File: src/rtl/riscv_mem_pkg.sv
// Shared types and helpers for the unified-memory arbiter: FSM states, port IDs
// and the access-counter width helper.
package riscv_mem_pkg;

    typedef enum logic [1:0] {
        IDLE   = 2'd0,
        ACCESS = 2'd1,
        RESP   = 2'd2
    } state_e;

    localparam logic PORT_C = 1'b0;
    localparam logic PORT_D = 1'b1;

    // CNT_W = $clog2(MEM_LATENCY+1), never narrower than one bit.
    function automatic int cnt_width(input int mem_latency);
        int w;
        w = $clog2(mem_latency + 1);
        return (w < 1) ? 1 : w;
    endfunction

endpackage

File: src/rtl/mem_arbiter_rr_arb2.sv
// Combinational two-way round-robin picker between the CPU and debug ports,
// with a debug lock that keeps the grant on D once D has won.
module rr_arb2
    import riscv_mem_pkg::*;
(
    input  logic req_c_i,
    input  logic req_d_i,
    input  logic last_gnt_i,
    input  logic d_lock_i,
    output logic gnt_valid_o,
    output logic gnt_port_o
);

    always_comb begin
        gnt_valid_o = req_c_i | req_d_i;
        gnt_port_o  = PORT_C;
        if (req_c_i && req_d_i) begin
            // Lock only holds D if D already owned the previous grant.
            if (last_gnt_i == PORT_C) begin
                gnt_port_o = PORT_D;
            end else begin
                gnt_port_o = d_lock_i ? PORT_D : PORT_C;
            end
        end else if (req_d_i) begin
            gnt_port_o = PORT_D;
        end
    end

endmodule

File: src/rtl/mem_arbiter.sv
// Arbitrates the single-port unified memory between the CPU (C) and debug (D)
// requesters, sequencing each access IDLE -> ACCESS -> RESP.
module mem_arbiter
    import riscv_mem_pkg::*;
#(
    parameter int ADDR_W      = 32,
    parameter int DATA_W      = 32,
    parameter int MEM_LATENCY = 1
) (
    input  logic              clk,
    input  logic              reset,
    input  logic              c_req,
    input  logic              c_we,
    input  logic [ADDR_W-1:0] c_addr,
    input  logic [DATA_W-1:0] c_wdata,
    output logic              c_ready,
    input  logic              d_req,
    input  logic              d_we,
    input  logic [ADDR_W-1:0] d_addr,
    input  logic [DATA_W-1:0] d_wdata,
    input  logic              d_lock,
    output logic              d_ready,
    output logic [DATA_W-1:0] rdata,
    output logic              err,
    output logic              mem_en,
    output logic              mem_we,
    output logic [ADDR_W-1:0] mem_addr,
    output logic [DATA_W-1:0] mem_wdata,
    input  logic [DATA_W-1:0] mem_rdata,
    output state_e            state_o
);

    localparam int CNT_W = cnt_width(MEM_LATENCY);
    localparam logic [CNT_W-1:0] CNT_LOAD = CNT_W'(MEM_LATENCY - 1);

    state_e            state_q, state_d;
    logic              owner_q, owner_d;
    logic              last_gnt_q, last_gnt_d;
    logic              we_q, we_d;
    logic [ADDR_W-1:0] addr_q, addr_d;
    logic [DATA_W-1:0] wdata_q, wdata_d;
    logic [CNT_W-1:0]  cnt_q, cnt_d;
    logic [DATA_W-1:0] rdata_q, rdata_d;
    logic              err_q, err_d;

    logic              gnt_valid;
    logic              gnt_port;
    logic [ADDR_W-1:0] sel_addr;

    rr_arb2 u_rr_arb2 (
        .req_c_i     (c_req),
        .req_d_i     (d_req),
        .last_gnt_i  (last_gnt_q),
        .d_lock_i    (d_lock),
        .gnt_valid_o (gnt_valid),
        .gnt_port_o  (gnt_port)
    );

    assign sel_addr = (gnt_port == PORT_D) ? d_addr : c_addr;

    always_ff @(posedge clk or posedge reset) begin
        if (reset) begin
            state_q    <= IDLE;
            owner_q    <= PORT_C;
            last_gnt_q <= PORT_D;
            we_q       <= 1'b0;
            addr_q     <= '0;
            wdata_q    <= '0;
            cnt_q      <= '0;
            rdata_q    <= '0;
            err_q      <= 1'b0;
        end else begin
            state_q    <= state_d;
            owner_q    <= owner_d;
            last_gnt_q <= last_gnt_d;
            we_q       <= we_d;
            addr_q     <= addr_d;
            wdata_q    <= wdata_d;
            cnt_q      <= cnt_d;
            rdata_q    <= rdata_d;
            err_q      <= err_d;
        end
    end

    always_comb begin
        state_d    = state_q;
        owner_d    = owner_q;
        last_gnt_d = last_gnt_q;
        we_d       = we_q;
        addr_d     = addr_q;
        wdata_d    = wdata_q;
        cnt_d      = cnt_q;
        rdata_d    = rdata_q;
        err_d      = err_q;
        unique case (state_q)
            IDLE: begin
                if (gnt_valid) begin
                    owner_d    = gnt_port;
                    last_gnt_d = gnt_port;
                    we_d       = (gnt_port == PORT_D) ? d_we : c_we;
                    addr_d     = sel_addr;
                    wdata_d    = (gnt_port == PORT_D) ? d_wdata : c_wdata;
                    if (sel_addr[1:0] != 2'b00) begin
                        // Misaligned: answer with err, never touch memory.
                        err_d   = 1'b1;
                        rdata_d = '0;
                        state_d = RESP;
                    end else begin
                        cnt_d   = CNT_LOAD;
                        state_d = ACCESS;
                    end
                end
            end
            ACCESS: begin
                if (cnt_q != '0) begin
                    cnt_d = cnt_q - CNT_W'(1);
                end else begin
                    rdata_d = we_q ? '0 : mem_rdata;
                    state_d = RESP;
                end
            end
            RESP: begin
                rdata_d = '0;
                err_d   = 1'b0;
                state_d = IDLE;
            end
            default: state_d = IDLE;
        endcase
    end

    assign c_ready   = (state_q == RESP) && (owner_q == PORT_C);
    assign d_ready   = (state_q == RESP) && (owner_q == PORT_D);
    assign rdata     = rdata_q;
    assign err       = err_q;
    assign mem_en    = (state_q == ACCESS);
    assign mem_we    = (state_q == ACCESS) && we_q;
    // Memory outputs read as zero outside ACCESS so the bus is quiet when idle.
    assign mem_addr  = (state_q == ACCESS) ? {2'b00, addr_q[ADDR_W-1:2]} : '0;
    assign mem_wdata = (state_q == ACCESS) ? wdata_q : '0;
    assign state_o   = state_q;

endmodule

File: config.mk
export PLATFORM = ihp-sg13g2
export DESIGN_NAME = mem_arbiter
export DESIGN_NICKNAME = d
export VERILOG_FILES = /design/src/rtl/riscv_mem_pkg.sv /design/src/rtl/mem_arbiter_rr_arb2.sv /design/src/rtl/mem_arbiter.sv
export SDC_FILE = /design/constraint.sdc
export NUM_CORES = 1
export LEC_CHECK = 0
export BUFFER_PORTS_ARGS = -buffer_cell sg13g2_buf_2
export CAP_MARGIN = 5
export CORE_MARGIN = 24
export CORE_UTILIZATION = 47
export DETAILED_ROUTE_END_ITERATION = 8
export PLACE_DENSITY = 0.8
export SYNTH_ARGS = -nofsm -noshare
export SYNTH_HDL_FRONTEND = slang
export SYNTH_SLANG_ARGS = --single-unit
File: constraint.sdc
create_clock -name clk -period 4.4 [get_ports clk]
set_clock_uncertainty 0.1 [all_clocks]
set_input_delay 1.32 -clock clk [delete_from_list [all_inputs] [get_ports clk]]
set_output_delay 1.32 -clock clk [all_outputs]
set_load 0.1 [all_outputs]
# Word-level counts from Yosys, hierarchy flattened
# Cells that the tools add are included.
[totals] regBits=103 input_bits=167 output_inout_bits=103 elab_cells=57
[op_classes] addsub=1 eq_ne=6 n_mux=25 n_bitwise=2 n_reduce_logical=14
[ops] cell="two-way mux 32 bit" count=7
[ops] cell="case mux 32 bit (3 select lines)" count=1
[ops] cell="two-way mux 30 bit" count=1
[ops] cell="two-way mux 1 bit" count=10
[ops] cell="!= test 2 bit (second input constant)" count=4
[ops] cell="two-way mux 2 bit" count=3
[ops] cell="AND reduction 3 bit" count=2
[ops] cell="nonzero test 2 bit" count=3
[ops] cell="logical AND 1 bit" count=4
[ops] cell="case mux 1 bit (2 select lines)" count=2
[ops] cell="case mux 2 bit (2 select lines)" count=1
[ops] cell="AND reduction 2 bit" count=2
[ops] cell="AND reduction 4 bit" count=1
[ops] cell="nonzero test 3 bit" count=1
[ops] cell="equality test 2 x 1 -> 1 bit (second input constant)" count=1
[ops] cell="equality test 2 bit (second input constant)" count=1
[ops] cell="logical NOT 2 bit" count=1
[ops] cell="inverter 1 bit" count=1
[ops] cell="OR 1 bit" count=1
[ops] cell="subtractor 1 bit (second input constant)" count=1

# Logic depth before layout (Yosys ltp)
[depth] word_depth=8 mapped_depth=8

# Hierarchy
# A second synthesis with hierarchy kept.
[hier_totals] hier_cells=560 area_unflattened_um2=9309.6
[by_module_without_submodules] module="mem_arbiter" n_inst=1 cells_per_inst=557 area_each_um2=9278.8 seq_area_each_um2=4898.9
[by_module_without_submodules] module="rr_arb2" n_inst=1 cells_per_inst=3 area_each_um2=30.8 seq_area_each_um2=0.0

# Least setup slack after synthesis
# OpenSTA, ideal clock, no wires.
[synth_timing] path_kind="register -> output" from="reg state_q[0], in the netlist state_o[0]" to="out mem_wdata[10]" t_arrival_ps=1617 slack_ps=1363 stages_incl_launch_ff=5 path_buffers=2 path_cell_list="dfrbpq_1 buf_8 nor2b_2 buf_1 and2_1"
[synth_between] elab_chain_len=2
[synth_rtl] element="start: declaration" line_no="mem_arbiter.sv:36" text="state_e state_q, state_d;"
[synth_rtl] element="start signal: assignment" line_no="mem_arbiter.sv:73" text="state_q <= state_d;"
[synth_rtl] element="equality test 2 x 1 -> 1 bit"
[synth_rtl] element="named net mem_en" line_no="mem_arbiter.sv:25" text="output logic mem_en,"
[synth_rtl] element="two-way mux 32 bit" line_no="mem_arbiter.sv:139" text="assign mem_wdata = (state_q == ACCESS) ? wdata_q : '0;"
[synth_rtl] element="end: declaration" line_no="mem_arbiter.sv:28" text="output logic [DATA_W-1:0] mem_wdata,"
# The timed path passes the listed nets, and every way through them passes these cells.

# Worst setup path after layout
[layout_timing] from="reg state_q[0], in the netlist state_o[0]" to="out mem_wdata[25]"
[layout_between] elab_chain_len=2
[layout_rtl] element="equality test 2 x 1 -> 1 bit" line_no="mem_arbiter.sv:139"
[layout_rtl] element="two-way mux 32 bit" line_no="mem_arbiter.sv:139"
# No other way between the ends.

==> results.yml <==
die:
  pin_count: 270
  start_util_pct: 48.9
  die_h_um: 189
  coreArea_mm2: 0.0192
  die_x_um: 189
  die_area_mm2: 0.0358
  rows: 36
  nWellTaps: 0
pwr:
  p_leak_nw: 498
  vdd_drop_max_mv: 5.14
  power_density_mw_per_mm2: 248
setup_path:
  r2r-end: "rdata[1]"
  r2r-start: "state_o[0]"
  path_cells: "nor2b_2 > buf_1 > buf_1 > buf_1 > and2_1 > buf_2"
  worst_setup_path_start_kind: "register"
  worst-path-buf-inv: 4
  worstSetupPathType: "reg -> out"
  crit_start: "state_o[0]"
  crit_fanout: 8
  crit_top_cell: "buf_1"
  worstPathArrival_ns: 1.68
  endpoint_kind: "output pin"
  endpoint: "mem_wdata[25]"
  required_ns: 2.98
  r2r_cells: 8
  crit_cells: 6
  critPathTopFamily: "buffers and inverters"
  critPathSlowestCell: "dfrbpq_1"
  r2r_slack_ns: 2.52
  max_stage_delay_ns: 0.26
finish:
  drive_gt1_share_pct: 31.3
  nets: 1079
  syn2layout_area_growth_pct: 33.4
  final_cells: 922
  antennaDiodeCount: 0
synth:
  ys_seq_elements: 100
  netlist_area_mm2: 0.00938
  synth_cells: 597
  yosys.cell_types.count: 25
  synth-main-ff-cell: "dfrbpq_1"
  synth_seq_area_share_pct: 52.2
  yosys_warnings: 1
  syn_avg_cell_area_um2: 15.7
timing:
  setup_ws_ns: 1.30
  fin_crit_sh_pct: 70.5
  worst_pin_slew_ns: 0.417
  drv_fanout: 1
  slew_violations: 0
  fin_crit_ns: 3.10
  setup_tns_ns: 0
  relSlewSlack_pct: 83.4
  rsz0062_at_grt: "false"
  setup_viol: 0
  hold_viol: 0
  max_freq_ghz: 0.322
global_route:
  grtUsageTotal_pct: 9.40
  overflow: 0
  grt_max_degree: 17
  antenna_found_initial: 0
  grt_pass1_vias: 5270
  grt_first_pass_wirelength_um: 38200
detailed_routing:
  drt_drc_violations_left: 0
  num_vias: 5002
  metal4WireLength_um: 257
  initialDrtViolationCount: 294
  firstDrtPassIters: 4
  top_layer: "Metal4"
  wirelength_um: 25700
  metal2_length_um: 13300
  wl_metal3_um: 12100
  drt-wirelength-per-cell_um: 27.8
  vias_per_cell: 5.43
  drtAntennaViolNets: 0
place:
  dp.cells: 893
  place_congestion: 0.609
  hpwlAfterDp_um: 22100
  pre_cts_ws_ns: 1.52
  port_buffers: 267
cts:
  cts_hold_buffers: 0
  numCtsBuffers: 17
  cts_resized: 0
  cts_tree: "built"
  cts-htree-levels: 4
  post-cts-setup-buffer-count: 0
  cts.reportedPaths.clkPinSlew_ns: 0.03
  cts.sinks: 100
  clock_latency_ns: 0.29
  cts-root-buf: "buf_8"
  ctsLongestPathBuffers: 2
run:
  maxCapViolCount: 0
run_status:
  outcome: "finished with violations"
  failed_checks: "fanout limit"
hold_path:
  hold_class: "reg -> reg"
layout by cell type, fill, tap and decap left out, drive strengths merged, types with 3 or more instances in the layout:
cell    count
nor2        4
buf       364
dfrbpq    100
a22oi      34
nand3     126
nor2b       3
and2       64
nand2     128
o21ai      35
inv        49
tightest hold or removal path, stage by stage, from the launching register on:
cell and delay [ns]:
dfrbpq_1 0.18, nand2_1 0.04, o21ai_1 0.05
area by class of cell:
type                    count  area [µm²]
repair buffers            347        3000
inverters                  37         201
multi-input cells         407        3580
flip-flops and latches    100        4900
clock inverters            12        65.3
fillers                  1017        6690
tie cells                   2        14.5
clock buffers              17         749
power by group:
| part | switching, mW | internal, mW |
|---|---|---|
| clock | 0.267 | 0.552 |
| combinational | 0.464 | 0.194 |
| sequential | 0.0808 | 1.54 |
| total | 0.812 | 2.29 |
cell families (layout without fill, tap and decap cells):
family,after synthesis,in the layout,share of synthesized area [%]
multiplexers,2,2,0.387
buffers and inverters,89,413,9.55
AND/OR/NAND/NOR,332,332,29.9
flip-flops,100,100,52.2
other,1,2,0.0774
AO/OA/AOI/OAI,73,73,7.84
Yosys cell counts (3+ instances only):
| cell type | count | area share, % |
|---|---|---|
| nor2_1 | 3 | 0.23 |
| inv_1 | 37 | 2.1 |
| dfrbpq_1 | 100 | 52 |
| buf_8 | 12 | 3.0 |
| buf_2 | 23 | 2.2 |
| buf_4 | 11 | 1.7 |
| nand2_1 | 128 | 9.9 |
| and2_1 | 64 | 6.2 |
| buf_1 | 6 | 0.46 |
| o21ai_1 | 35 | 3.4 |
| a22oi_1 | 34 | 3.9 |
| nand3_1 | 126 | 12 |
flip-flops by register name (all words and copies together) (netlist names):
name,flops
addr_q,30
rdata,32
err,1
wdata_q,32
last_gnt_q,1
owner_q,1
we_q,1
state_o,2
how the worst min path moves through the flow:
stage / from / endpoint / slack (ns) / cells past startpoint
global placement: err / err / 0.17 / 2
CTS: err / err / 0.20 / 2
detailed placement: err / err / 0.19 / 2
finish: err / err / 0.20 / 2
global route: addr_q[16] / addr_q[16] / 0.21 / 2
floorplan: addr_q[10] / addr_q[10] / 0.18 / 2
stage by stage:
stage	hold slack, ns	power [mW]	utilization (%)	instance area (µm²)
2_1_floorplan	0.179	2.13	-	9390
3_3_place_gp	0.173	2.28	60.9	11700
3_5_place_dp	0.192	2.29	60.9	11700
4_1_cts	0.200	3.12	65.2	12500
5_1_grt	0.210	3.22	65.2	12500
6_report	0.198	3.10	65.2	12500
metal layers:
layer | global-route usage, % | vias up
Metal3 | 15.6 | 50
Metal1 | - | 2701
Metal5 | 0 | -
Metal4 | 0 | 0
Metal2 | 22.7 | 2251
(Power assumes the default switching activity.)
